**config.mk**
```make
export PLATFORM = ihp-sg13g2
export DESIGN_NAME = spi_xfer_ctrl
export DESIGN_NICKNAME = d
export VERILOG_FILES = /design/src/rtl/spi_xfer_ctrl.sv
export SDC_FILE = /design/constraint.sdc
export NUM_CORES = 1
export LEC_CHECK = 0
export ABC_CLOCK_PERIOD_IN_PS = 1220
export BUFFER_PORTS_ARGS = -buffer_cell sg13g2_buf_2
export CORE_MARGIN = 35
export CORE_UTILIZATION = 45
export CTS_CLUSTER_DIAMETER = 40
export DETAILED_ROUTE_END_ITERATION = 7
export GPL_ROUTABILITY_DRIVEN = 0
export PLACE_DENSITY = 0.74
export REMOVE_ABC_BUFFERS = 1
export SYNTH_ARGS = -nofsm -noshare
export SYNTH_HDL_FRONTEND = slang
export SYNTH_SLANG_ARGS = --single-unit
```
**constraint.sdc**
```tcl
create_clock -name clk -period 1.22 [get_ports clk]
set_input_delay 0.244 -clock clk [delete_from_list [all_inputs] [get_ports clk]]
set_output_delay 0.244 -clock clk [all_outputs]
set_load 0.005 [all_outputs]
```
**src/rtl/spi_xfer_ctrl.sv**
```systemverilog
// spi_xfer_ctrl -- 8-bit SPI master transfer engine behind a CSR block.
//
// A bus write to the data register starts one full-duplex byte transfer.
// Clock mode, bit order and SCK rate are latched at the start and held
// for the whole transfer.
//
// Ports
//   clk, rst                      clock; synchronous active-high reset
//   ctrl_enable, ctrl_master      transfers run only while both are 1
//   ctrl_dord                     0 = MSB first, 1 = LSB first
//   ctrl_mode[1:0]                {CPOL, CPHA}
//   ctrl_prescaler[1:0]           /4, /16, /64, /128
//   ctrl_clk2x                    halves the divisor
//   tx_wr, tx_wdata               data register write (starts a transfer)
//   rx_rd                         data register read (clears IF / WRCOL)
//   status_if_value               current status.if (becomes overrun bit)
//   status_if_next/_we            status.if hardware update
//   status_wrcol_next/_we         status.wrcol hardware update
//   data_rdata_next/_we           {overrun, rx byte} and its strobe
//   sck, mosi, ss_n, miso         SPI pins (miso already synchronised)
//   busy                          FSM is not idle
module spi_xfer_ctrl (
    input  logic       clk,
    input  logic       rst,
    input  logic       ctrl_enable,
    input  logic       ctrl_master,
    input  logic       ctrl_dord,
    input  logic [1:0] ctrl_mode,
    input  logic [1:0] ctrl_prescaler,
    input  logic       ctrl_clk2x,
    input  logic       tx_wr,
    input  logic [7:0] tx_wdata,
    input  logic       rx_rd,
    input  logic       status_if_value,
    output logic       status_if_next,
    output logic       status_if_we,
    output logic       status_wrcol_next,
    output logic       status_wrcol_we,
    output logic [8:0] data_rdata_next,
    output logic       data_rdata_we,
    output logic       sck,
    output logic       mosi,
    output logic       ss_n,
    input  logic       miso,
    output logic       busy
);

    typedef enum logic [1:0] {IDLE, SETUP, XFER, DONE} state_t;

    state_t      state_q;
    logic [5:0]  hm1_d, hm1_q;      // half-period minus one
    logic [5:0]  cnt_q;             // cycles within the current half-period
    logic [4:0]  edge_q, edge_d;    // SCK edges issued so far (0..16)
    logic [7:0]  tx_q, rx_q;
    logic        cpol_q, cpha_q, dord_q;
    logic        sck_q, mosi_q, ss_n_q;
    logic        run_ok, sample_edge;
    logic        done_ok, wrcol_set;

    function automatic logic head(input logic [7:0] v, input logic lsb);
        return lsb ? v[0] : v[7];
    endfunction

    function automatic logic [7:0] advance(input logic [7:0] v, input logic lsb);
        return lsb ? {1'b0, v[7:1]} : {v[6:0], 1'b0};
    endfunction

    // Half-period table: (divisor >> clk2x) / 2, stored as H-1.
    always_comb begin
        case ({ctrl_clk2x, ctrl_prescaler})
            3'b000:  hm1_d = 6'd1;
            3'b001:  hm1_d = 6'd7;
            3'b010:  hm1_d = 6'd31;
            3'b011:  hm1_d = 6'd63;
            3'b100:  hm1_d = 6'd0;
            3'b101:  hm1_d = 6'd3;
            3'b110:  hm1_d = 6'd15;
            default: hm1_d = 6'd31;
        endcase
    end

    // Odd edges sample when CPHA=0; even edges sample when CPHA=1.
    always_comb begin
        edge_d      = edge_q + 5'd1;
        sample_edge = cpha_q ? ~edge_d[0] : edge_d[0];
        run_ok      = ctrl_enable & ctrl_master;
    end

    always_ff @(posedge clk) begin
        if (rst) begin
            state_q <= IDLE;
            ss_n_q  <= 1'b1;
            sck_q   <= 1'b0;
            mosi_q  <= 1'b0;
            cnt_q   <= '0;
            edge_q  <= '0;
            tx_q    <= '0;
            rx_q    <= '0;
            hm1_q   <= '0;
            cpol_q  <= 1'b0;
            cpha_q  <= 1'b0;
            dord_q  <= 1'b0;
        end else begin
            case (state_q)
                IDLE: begin
                    if (tx_wr && run_ok) begin
                        state_q <= SETUP;
                        ss_n_q  <= 1'b0;
                        sck_q   <= ctrl_mode[1];
                        cpol_q  <= ctrl_mode[1];
                        cpha_q  <= ctrl_mode[0];
                        dord_q  <= ctrl_dord;
                        hm1_q   <= hm1_d;
                        cnt_q   <= '0;
                        edge_q  <= '0;
                        rx_q    <= '0;
                        // CPHA=0 drives the first bit before any SCK edge.
                        if (!ctrl_mode[0]) begin
                            mosi_q <= head(tx_wdata, ctrl_dord);
                            tx_q   <= advance(tx_wdata, ctrl_dord);
                        end else begin
                            tx_q   <= tx_wdata;
                        end
                    end
                end
                SETUP, XFER: begin
                    if (!run_ok) begin
                        state_q <= IDLE;
                        ss_n_q  <= 1'b1;
                        sck_q   <= cpol_q;
                    end else if (cnt_q != hm1_q) begin
                        cnt_q <= cnt_q + 6'd1;
                    end else begin
                        cnt_q <= '0;
                        // After the 16th edge one more half-period elapses.
                        if (edge_q == 5'd16) begin
                            state_q <= DONE;
                        end else begin
                            state_q <= XFER;
                            edge_q  <= edge_d;
                            sck_q   <= ~sck_q;
                            if (sample_edge) begin
                                rx_q <= dord_q ? {miso, rx_q[7:1]} : {rx_q[6:0], miso};
                            end else begin
                                mosi_q <= head(tx_q, dord_q);
                                tx_q   <= advance(tx_q, dord_q);
                            end
                        end
                    end
                end
                DONE: begin
                    state_q <= IDLE;
                    ss_n_q  <= 1'b1;
                    sck_q   <= cpol_q;
                end
                default: state_q <= IDLE;
            endcase
        end
    end

    // CSR strobes are decoded from the registered state; reset masks them.
    always_comb begin
        done_ok           = (state_q == DONE) & ~rst;
        wrcol_set         = tx_wr & (state_q != IDLE) & ~rst;
        status_if_we      = done_ok | (rx_rd & ~rst);
        status_if_next    = done_ok;            // DONE set beats rx_rd clear
        status_wrcol_we   = wrcol_set | (rx_rd & ~rst);
        status_wrcol_next = wrcol_set;
        data_rdata_we     = done_ok;
        data_rdata_next   = done_ok ? {status_if_value, rx_q} : '0;
    end

    assign sck  = sck_q;
    assign mosi = mosi_q;
    assign ss_n = ss_n_q;
    assign busy = (state_q != IDLE);

endmodule

```
Word-level counts from Yosys, hierarchy flattened
Index checks and enable logic that the tools add are counted.
- reductions and logical operators: 15
- $add $sub $neg: 2
- multiplexer cells: 50
- bitwise gates (word level): 10
- equality and inequality tests: 20
- operators by type and width (cell ; number):
    two-way mux 8 bit ; 14
    case mux 6 bit (6 select lines) ; 1
    case mux 8 bit (2 select lines) ; 2
    two-way mux 5 bit ; 4
    two-way mux 6 bit ; 3
    two-way mux 1 bit ; 16
    inequality test 2 bit (second input constant) ; 8
    case mux 6 bit (2 select lines) ; 1
    AND reduction 6 bit ; 2
    case mux 5 bit (2 select lines) ; 1
    == test 3 bit (second input constant) ; 3
    two-way mux 9 bit ; 1
    AND reduction 7 bit ; 1
    adder 6 x 1 -> 6 bit (second input constant) ; 1
    two-way mux 2 bit ; 3
    inequality test 3 bit (second input constant) ; 2
    inequality test 6 bit ; 1
    case mux 1 bit (3 select lines) ; 2
    case mux 2 bit (3 select lines) ; 1
    AND reduction 2 bit ; 3
    AND reduction 3 bit ; 2
    adder 5 x 1 -> 5 bit (second input constant) ; 1
    AND 1 bit ; 5
    == test 5 bit (second input constant) ; 1
    other kinds (13) ; 18
- input port bits: 22
- logic and storage cells: 109
- output and inout port bits: 18
- flip-flop bits (word level): 41

Longest topological paths before layout
Gate-level depths: netlist of run 1.
- depth in word-level cells: 8
- mapped depth: 8
- mapped depth without buffers: 5

Least setup slack after synthesis of run 1
OpenSTA, ideal clock, no wires.
- path kind: reg-to-reg
- from: register cnt_q[0]
- to: register mosi_q (netlist: mosi)
- clock period less this slack: 1.178 ns
- cell stages (with the launch flop): 8
- slack: 0.042 ns
- setup time: 0.122 ns
- path buffers: 2
- data required time: 1.098 ns
- arrival time: 1.056 ns
- path through: dfrbpq_1 -> buf_8 -> nor2b_1 -> nor4_2 -> nand3_1 -> buf_2 -> a221oi_1 -> mux2_1
- word-level cells in the longest chain between the ends: 3
- ends and longest elaborated chain (item ; line ; RTL):
    start: declaration ; 52 ; logic [5:0] cnt_q;
    start signal: assignment ; 132 ; cnt_q <= cnt_q + 6'd1;
    inequality test 6 bit ; 131 ; end else if (cnt_q != hm1_q) begin
    inequality test 2 bit (no source line) ; - ;
    AND reduction 7 bit (no source line) ; - ;
    end signal: assignment ; 119 ; mosi_q <= head(tx_wdata, ctrl_dord);
    end signal: assignment ; 145 ; mosi_q <= head(tx_q, dord_q);
    end: declaration ; 56 ; logic sck_q, mosi_q, ss_n_q;
No other way between the ends.
A chain may end at the register's enable or synchronous reset.

Worst setup path in the final report of run 1
- from: register hm1_q[5]
- to: register edge_q[0]
- word-level cells in the longest chain between the ends: 3
- ends and longest elaborated chain (item ; line ; RTL):
    start: declaration ; 51 ; logic [5:0] hm1_d, hm1_q;
    start signal: assignment ; 113 ; hm1_q <= hm1_d;
    inequality test 6 bit ; 131 ;
    inequality test 2 bit (no source line) ; - ;
    AND reduction 5 bit (no source line) ; - ;
    end signal: assignment ; 140 ; edge_q <= edge_d;
    end: declaration ; 53 ; logic [4:0] edge_q, edge_d;
No other way between the ends.

==> impl_results.md, run 1 <==
- Die area: 31800 µm²
- Root buf cell: buf_4
- Syn Std Cell Area: 5290 µm²
- Metal3 Usage GRT: 8.13%
- Simple-gate share of the synthesized area: 32.1%
- WP data required: 1.32 ns
- Initial antenna violation count: 0
- Leak Pwr: 304 nW
- Xor/xnor share of the synthesized area: 1.65%
- Initial DRC Count: 113
- RR Endpoint: edge_q[0]
- Clock Power Share: 20.7%
- Via-to-Cell Ratio: 5.54
- Setup violators final: 3
- F_max: 0.791 GHz
- Gate Count Post-Synth: 370
- Worst skew pair latency: 0.23 ns
- Slew Viols, Final: 0
- First-pass GRT wire length: 16.8 mm
- Nets: 535
- DR DRC count: 0
- Final Cell Area: 6620 µm²
- Seq pwr share: 64.1%
- Area grow syn2layout: 25.1%
- GR peak layer: Metal2
- Max Cap Violations: 0
- Vias in the first global route: 2835
- Period utilization: 104%
- Tapcells inserted: 0
- R2R cell count: 7
- Boundary pin count: 40
- Unique masters post-synth: 32
- Violated checks: setup timing
- Sw frac: 19.8%
- Hold Path Sink: dord_q
- Non-Filler Instances: 518
- Initial Util: 48.0%
- Slew HR: 90.3%
- Htree depth: 3
- WS Path Type: flip-flop to flip-flop
- CTS Buf Count: 9
- Die Ht: 178 µm
- Cell internal pwr: 2.36 mW
- Post-DP Area: 6180 µm²
- Site Rows: 27
- Syn Area/Cell: 14.3 µm²
- Antenna diode count: 0
- Inst Count DP: 485
- Worst-Margin Slew: 0.242 ns
- Worst Hold Launch: ctrl_dord
- Sequential area share after synthesis: 38.0%
- DP Wirelength: 8.63 mm
- Post-synthesis mux area share: 8.92%
- Bufs on Longest Clock Path: 2
- DIE WIDTH: 178 µm
- HP Class: primary input to flip-flop
- Fin crit period: 1.26 ns
- Metal4 Resource Use GR: 0%
- Outcome: complete, but fails checks
- Max VDD drop: 3.26 mV
- Largest net degree at the start of global routing: 9
- TritonCTS clock tree: done
- Register bit total from synthesis: 41
- DR WL/cell: 21.2 µm
- RR Startpoint: hm1_q[5]
- R2r setup slk: -0.04 ns
- First-pass DRT Iterations: 4
- Post-route ant nets: 0
- RSZ-0062 raised after global routing: true
- Core box area: 11000 µm²
- Total power: 2.94 mW
- Final Hold Fails: 0
- Port Buffer Count: 39
- Pwr/cell area: 444 nW/µm²
- Crit path arrival time: 1.37 ns
- Kind of end point of the critical path: flip-flop
- Critical path peak fanout: 6
- Max-fanout violation count: 0
- Util after Layout: 60.0%
- Critical Path Source Type: flip-flop
- Part of the power in combinational logic: 15.2%
- Clk pin slew, worst setup/hold paths: 0.05 ns
- Clock net sink count: 41
- Hold Path Cell Cnt: 3
- YS warnings: 1
- Clk_skew: 0.00627 ns
- Tot GR Track Use: 4.55%
- Grt ovf: 0
- Via count: 2870
- Final WL: 11.0 mm
- Share of cells above drive strength 1: 18.5%
- Worst setup margin: -0.0440 ns
- GR Layer Usage Metal2: 10.3%
- Largest family of logic cells by synthesized area: simple AND/OR/NAND/NOR gates
- Complex-gate fraction of the synthesized area: 13.3%
- P_sw: 0.580 mW
-- logic make-up after synthesis --
kind of cell	after synthesis
and+or+nand+nor	190
DFF	41
AOI/OAI and AO/OA	70
buffers and inverters	36
xor gates and xnor gates	6
muxes	26
other	1
-- repair_timing --
item | CTS | global route
resized for setup | 17 | 19
hold buffers | 0 | 0
endpoints found under the hold margin | 0 | 0
setup endpoints to repair | 24 | 45
setup buffers | 4 | 14
pin swaps | 6 | 21
-- how the worst max path moves through the flow --
stage / from / end / slack (ns)
floorplan: state_q[1] / tx_q[1] / -0.67
global placement: hm1_q[1] / rx_q[1] / -0.01
detailed placement: ctrl_enable / mosi / -0.04
CTS: cnt_q[5] / mosi / 0.0009
global route: hm1_q[4] / edge_q[0] / -0.08
finish: hm1_q[5] / edge_q[0] / -0.04
-- final cells by class --
class,count,area [µm²]
fillers,617,4400
multi-input cells,292,3050
flip-flops and latches,41,2020
repair buffers,120,1040
tie cells,41,298
clock buffers,9,131
inverters,8,43.5
clock inverters,7,38.1
-- per-layer routing --
metal | share of wire, % | up-vias | wire (µm)
Metal5 | 0 | - | 0
Metal4 | 2.5 | 0 | 272
Metal3 | 48 | 60 | 5280
Metal2 | 50 | 1255 | 5450
Metal1 | - | 1555 | -
-- worst max-delay path: stages (launching register included) --
cell,delay (ns)
dfrbpq_2,0.20
nor2b_1,0.08
nor4_2,0.24
nand3_1,0.18
buf_4,0.13
buf_2,0.08
or4_1,0.20
o21ai_1,0.04
-- registers in the layout, summed over array words and instances, names as in the netlist --
| name | count |
|---|---|
| ss_n | 1 |
| dord_q | 1 |
| rx_q | 8 |
| edge_q | 5 |
| cpol_q | 1 |
| hm1_q | 6 |
| cnt_q | 6 |
| cpha_q | 1 |
| state_q | 2 |
| tx_q | 8 |
| mosi | 1 |
| sck | 1 |
-- power groups by stage --
stage	Combinational, mW	Clock, mW	Sequential, mW
6_report	0.445	0.609	1.88
5_1_grt	0.488	0.684	1.88
4_1_cts	0.411	0.630	1.88
3_5_place_dp	0.392	0	1.90
3_3_place_gp	0.385	0	1.90
2_1_floorplan	0.223	0	1.90
-- per-stage QoR --
| step | setup TNS, ns | hold WS [ns] | setup WS [ns] |
|---|---|---|---|
| after global routing | -1.16 | 0.197 | -0.0842 |
| after global placement | -0.0709 | 0.298 | -0.0106 |
| after detailed placement | -0.229 | 0.305 | -0.0445 |
| after floorplan | -12.94 | 0.270 | -0.669 |
| final | -0.0696 | 0.207 | -0.0440 |
| after CTS | 0 | 0.196 | 0.000853 |
-- synth_stat cells --
cell	number	share of area, %
or4_1	1	0.27
a221oi_1	2	0.55
xor2_1	4	1.1
and2_1	13	2.2
nand2b_1	14	2.4
buf_8	2	0.89
nor4_2	2	0.82
o21ai_1	23	3.9
buf_1	19	2.6
dfrbpq_1	41	38
a21oi_2	1	0.27
or3_1	2	0.48
and3_1	2	0.48
mux2_1	26	8.9
a21o_1	12	2.9
nor4_1	3	0.62
a21oi_1	28	4.8
xnor2_1	2	0.55
inv_1	8	0.82
nor2_1	28	3.8
nor2b_1	35	6.0
nor3_2	1	0.31
nand2_1	33	4.5
or2_1	2	0.34
buf_2	3	0.51
nand3b_1	3	0.72
a22oi_1	4	0.82
nand4_1	10	2.1
tiehi	1	0.14
buf_4	4	1.1
nor3_1	18	3.1
nand3_1	23	3.9
-- placed cells by master, fill, tap and decap left out, types with 3 or more instances in the layout --
| master | netlist | final |
|---|---|---|
| a21o_1 | 12 | 10 |
| a21oi_1 | 28 | 27 |
| a22oi_1 | 4 | 4 |
| and2_1 | 13 | 13 |
| buf_1 | 19 | 62 |
| buf_2 | 3 | 50 |
| buf_4 | 4 | 15 |
| dfrbpq_1 | 41 | 32 |
| dfrbpq_2 | 0 | 9 |
| inv_1 | 8 | 15 |
| mux2_1 | 26 | 26 |
| nand2_1 | 33 | 31 |
| nand2b_1 | 14 | 14 |
| nand3_1 | 23 | 23 |
| nand3b_1 | 3 | 3 |
| nand4_1 | 10 | 10 |
| nor2_1 | 28 | 25 |
| nor2_2 | 0 | 3 |
| nor2b_1 | 35 | 35 |
| nor3_1 | 18 | 10 |
| nor3_2 | 1 | 9 |
| nor4_1 | 3 | 3 |
| o21ai_1 | 23 | 23 |
| tiehi | 1 | 41 |
| xor2_1 | 4 | 4 |
(Power assumes the default switching activity.)
==> inputs of run 2 (changes only) <==
CELL_PAD_IN_SITES_DETAIL_PLACEMENT = 1   (was unset)
CELL_PAD_IN_SITES_GLOBAL_PLACEMENT = 2   (was unset)
CORE_UTILIZATION = 34   (was 45)
PLACE_DENSITY = 0.85   (was 0.74)
==> impl_results.md, run 2 (synthesis results as in run 1) <==
- Clock Power Share: 21.0% (was 20.7%)
- DR WL/cell: 23.8 µm (was 21.2 µm)
- Period utilization: 107% (was 104%)
- R2r setup slk: -0.08 ns (was -0.04 ns)
- Largest net degree at the start of global routing: 9 (unchanged)
- Critical path peak fanout: 8 (was 6)
- Critical Path Source Type: flip-flop (unchanged)
- GR peak layer: Metal2 (unchanged)
- Vias in the first global route: 3138 (was 2835)
- Clock net sink count: 41 (unchanged)
- Boundary pin count: 40 (unchanged)
- Post-route ant nets: 0 (unchanged)
- Initial DRC Count: 101 (was 113)
- Via-to-Cell Ratio: 5.51 (was 5.54)
- Worst Hold Launch: ctrl_mode[1] (was ctrl_dord)
- Delay-heaviest family, CP: simple AND/OR/NAND/NOR gates (unchanged)
- Share of cells above drive strength 1: 19.2% (was 18.5%)
- Slew HR: 91.9% (was 90.3%)
- Metal3 Usage GRT: 7.54% (was 8.13%)
- DIE WIDTH: 195 µm (was 178 µm)
- Tot GR Track Use: 4.35% (was 4.55%)
- Cts hold-fix bufs: 0 (unchanged)
- Worst-Margin Slew: 0.204 ns (was 0.242 ns)
- P_sw: 0.628 mW (was 0.580 mW)
- DP Wirelength: 9.88 mm (was 8.63 mm)
- Seq pwr share: 62.1% (was 64.1%)
- Critical path buffers and inverters: 3 (was 2)
- GR Layer Usage Metal2: 10.1% (was 10.3%)
- Area grow syn2layout: 28.6% (was 25.1%)
- Grt ovf: 0 (unchanged)
- Largest regs: rx_q x8, tx_q x8 (unchanged)
- First-pass GRT wire length: 19.7 mm (was 16.8 mm)
- Nets: 543 (was 535)
- HP Class: primary input to flip-flop (unchanged)
- Hold Path Cell Cnt: 3 (unchanged)
- Clk_skew: 0.00732 ns (was 0.00627 ns)
- Sw frac: 20.7% (was 19.8%)
- Die Ht: 195 µm (was 178 µm)
- Final Hold Fails: 0 (unchanged)
- Max Cap Violations: 0 (unchanged)
- Core box area: 15000 µm² (was 11000 µm²)
- Slowest-stage cell, CP: nor4_2 (unchanged)
- Slew Viols, Final: 0 (unchanged)
- Worst skew pair latency: 0.24 ns (was 0.23 ns)
- Critical-path cell list: nor2b_2 > nor4_2 > buf_1 > buf_1 > nand4_1 > a21o_1 > buf_8 > mux2_1 (was nor2b_1 > nor4_2 > nand3_1 > buf_4 > buf_2 > or4_1 > o21ai_1)
- Cell internal pwr: 2.40 mW (was 2.36 mW)
- Violated checks: setup timing (unchanged)
- R2R cell count: 8 (was 7)
- Max-fanout violation count: 0 (unchanged)
- Initial antenna violation count: 0 (unchanged)
- Outcome: complete, but fails checks (unchanged)
- RR Endpoint: tx_q[1] (was edge_q[0])
- Pwr/cell area: 445 nW/µm² (was 444 nW/µm²)
- CTS Buf Count: 9 (unchanged)
- Util after Layout: 45.2% (was 60.0%)
- First-pass DRT Iterations: 4 (unchanged)
- TritonCTS clock tree: done (unchanged)
- Bufs on Longest Clock Path: 2 (unchanged)
- TNS Setup: -0.949 ns (was -0.0696 ns)
- Max VDD drop: 5.00 mV (was 3.26 mV)
- Part of the power in combinational logic: 16.9% (was 15.2%)
- WP data required: 1.34 ns (was 1.32 ns)
- Hold Path Sink: cpol_q (was dord_q)
- Most common cell after layout, fill and taps aside: buf_1 (unchanged)
- Metal4 Resource Use GR: 0% (unchanged)
- Commonest cells after routing, fill and taps aside: 64 x buf_1, 49 x buf_2, 41 x tiehi (was 62 x buf_1, 50 x buf_2, 41 x tiehi)
- Leak Pwr: 489 nW (was 304 nW)
- Crit path arrival time: 1.42 ns (was 1.37 ns)
- Clk pin slew, worst setup/hold paths: 0.05 ns (about the same)
- Fin crit period: 1.30 ns (was 1.26 ns)
- Setup violators final: 26 (was 3)
- Most used cell, CP: buf_1
- Antenna diode count: 0 (unchanged)
- RR Startpoint: hm1_q[4] (was hm1_q[5])
- Final WL: 12.5 mm (was 11.0 mm)
- RSZ-0062 raised after global routing: true (unchanged)
- Htree depth: 3 (unchanged)
- WS Path Type: flip-flop to flip-flop (unchanged)
- Root buf cell: buf_4 (unchanged)
- Tapcells inserted: 0 (unchanged)
- F_max: 0.769 GHz (was 0.791 GHz)
- DR DRC count: 0 (unchanged)
- Worst setup margin: -0.0809 ns (was -0.0440 ns)
- Kind of end point of the critical path: flip-flop (unchanged)
- Port Buffer Count: 39 (unchanged)
- Via count: 2898 (was 2870)
- Slowest stage delay, CP: 0.22 ns (was 0.24 ns)
- Die area: 37900 µm² (was 31800 µm²)
- Site Rows: 32 (was 27)
- Initial Util: 35.2% (was 48.0%)
==> run 2: cell count changes in the layout (fill, tap and decap cells not counted), moves of 2 or more <==
cell	before	now
buf_8	2	10
buf_1	62	64
nor2_1	25	27
nor2_2	3	1
==> run 2: power by group through the flow <==
stage | Sequential [mW] | Combinational (mW) | Clock [mW]
final | 1.88 | 0.511 | 0.637
after global routing | 1.88 | 0.559 | 0.734
after CTS | 1.88 | 0.457 | 0.666
after detailed placement | 1.91 | 0.414 | 0
after global placement | 1.90 | 0.404 | 0
after floorplan | 1.90 | 0.223 | 0
==> run 2: layer usage <==
layer | share of wire, % | routed length, µm
Metal5 | 0.16 | 20
Metal4 | 0.93 | 116
Metal3 | 45 | 5670
Metal2 | 54 | 6720
==> run 2: layout make-up <==
type | count | area (µm²)
clock buffer | 9 | 131
inverter | 8 | 43.5
clock inverter | 7 | 38.1
multi-input combinational | 292 | 3050
sequential | 41 | 2020
fill | 1125 | 8230
tie | 41 | 298
timing repair buffer | 128 | 1220
==> run 2: worst max-delay path by stage <==
stage / startpoint / to / cells after the start
2_1_floorplan: state_q[1] / tx_q[1] / 5
3_3_place_gp: cnt_q[1] / cnt_q[4] / 8
3_5_place_dp: cnt_q[1] / cnt_q[4] / 8
4_1_cts: hm1_q[4] / tx_q[6] / 8
5_1_grt: hm1_q[4] / tx_q[1] / 8
6_report: hm1_q[4] / tx_q[1] / 8
==> run 2: tightest hold or removal path: cells and delay by family <==
family,cells,cell delay (ns)
compound gates,1,0.05
buf+inv,1,0.06
simple gates,1,0.03
==> run 2: repair_timing <==
item                       4_1_cts  5_1_grt
setup buffers                   11        5
setup endpoints to repair       27       43
pin swaps                        8       19
gates resized for setup         20       23
hold endpoints to repair         0        0
==> run 2: per-stage QoR <==
step	area [µm²]	setup slack, ns	hold slack, ns	instances	power [mW]
2_1_floorplan	5310	-0.669	0.270	382	2.13
3_3_place_gp	6260	0.0206	0.296	494	2.31
3_5_place_dp	6260	-0.0567	0.311	494	2.32
4_1_cts	6600	-0.0342	0.180	521	3.00
5_1_grt	6800	-0.161	0.188	526	3.18
6_report	6800	-0.0809	0.191	526	3.03
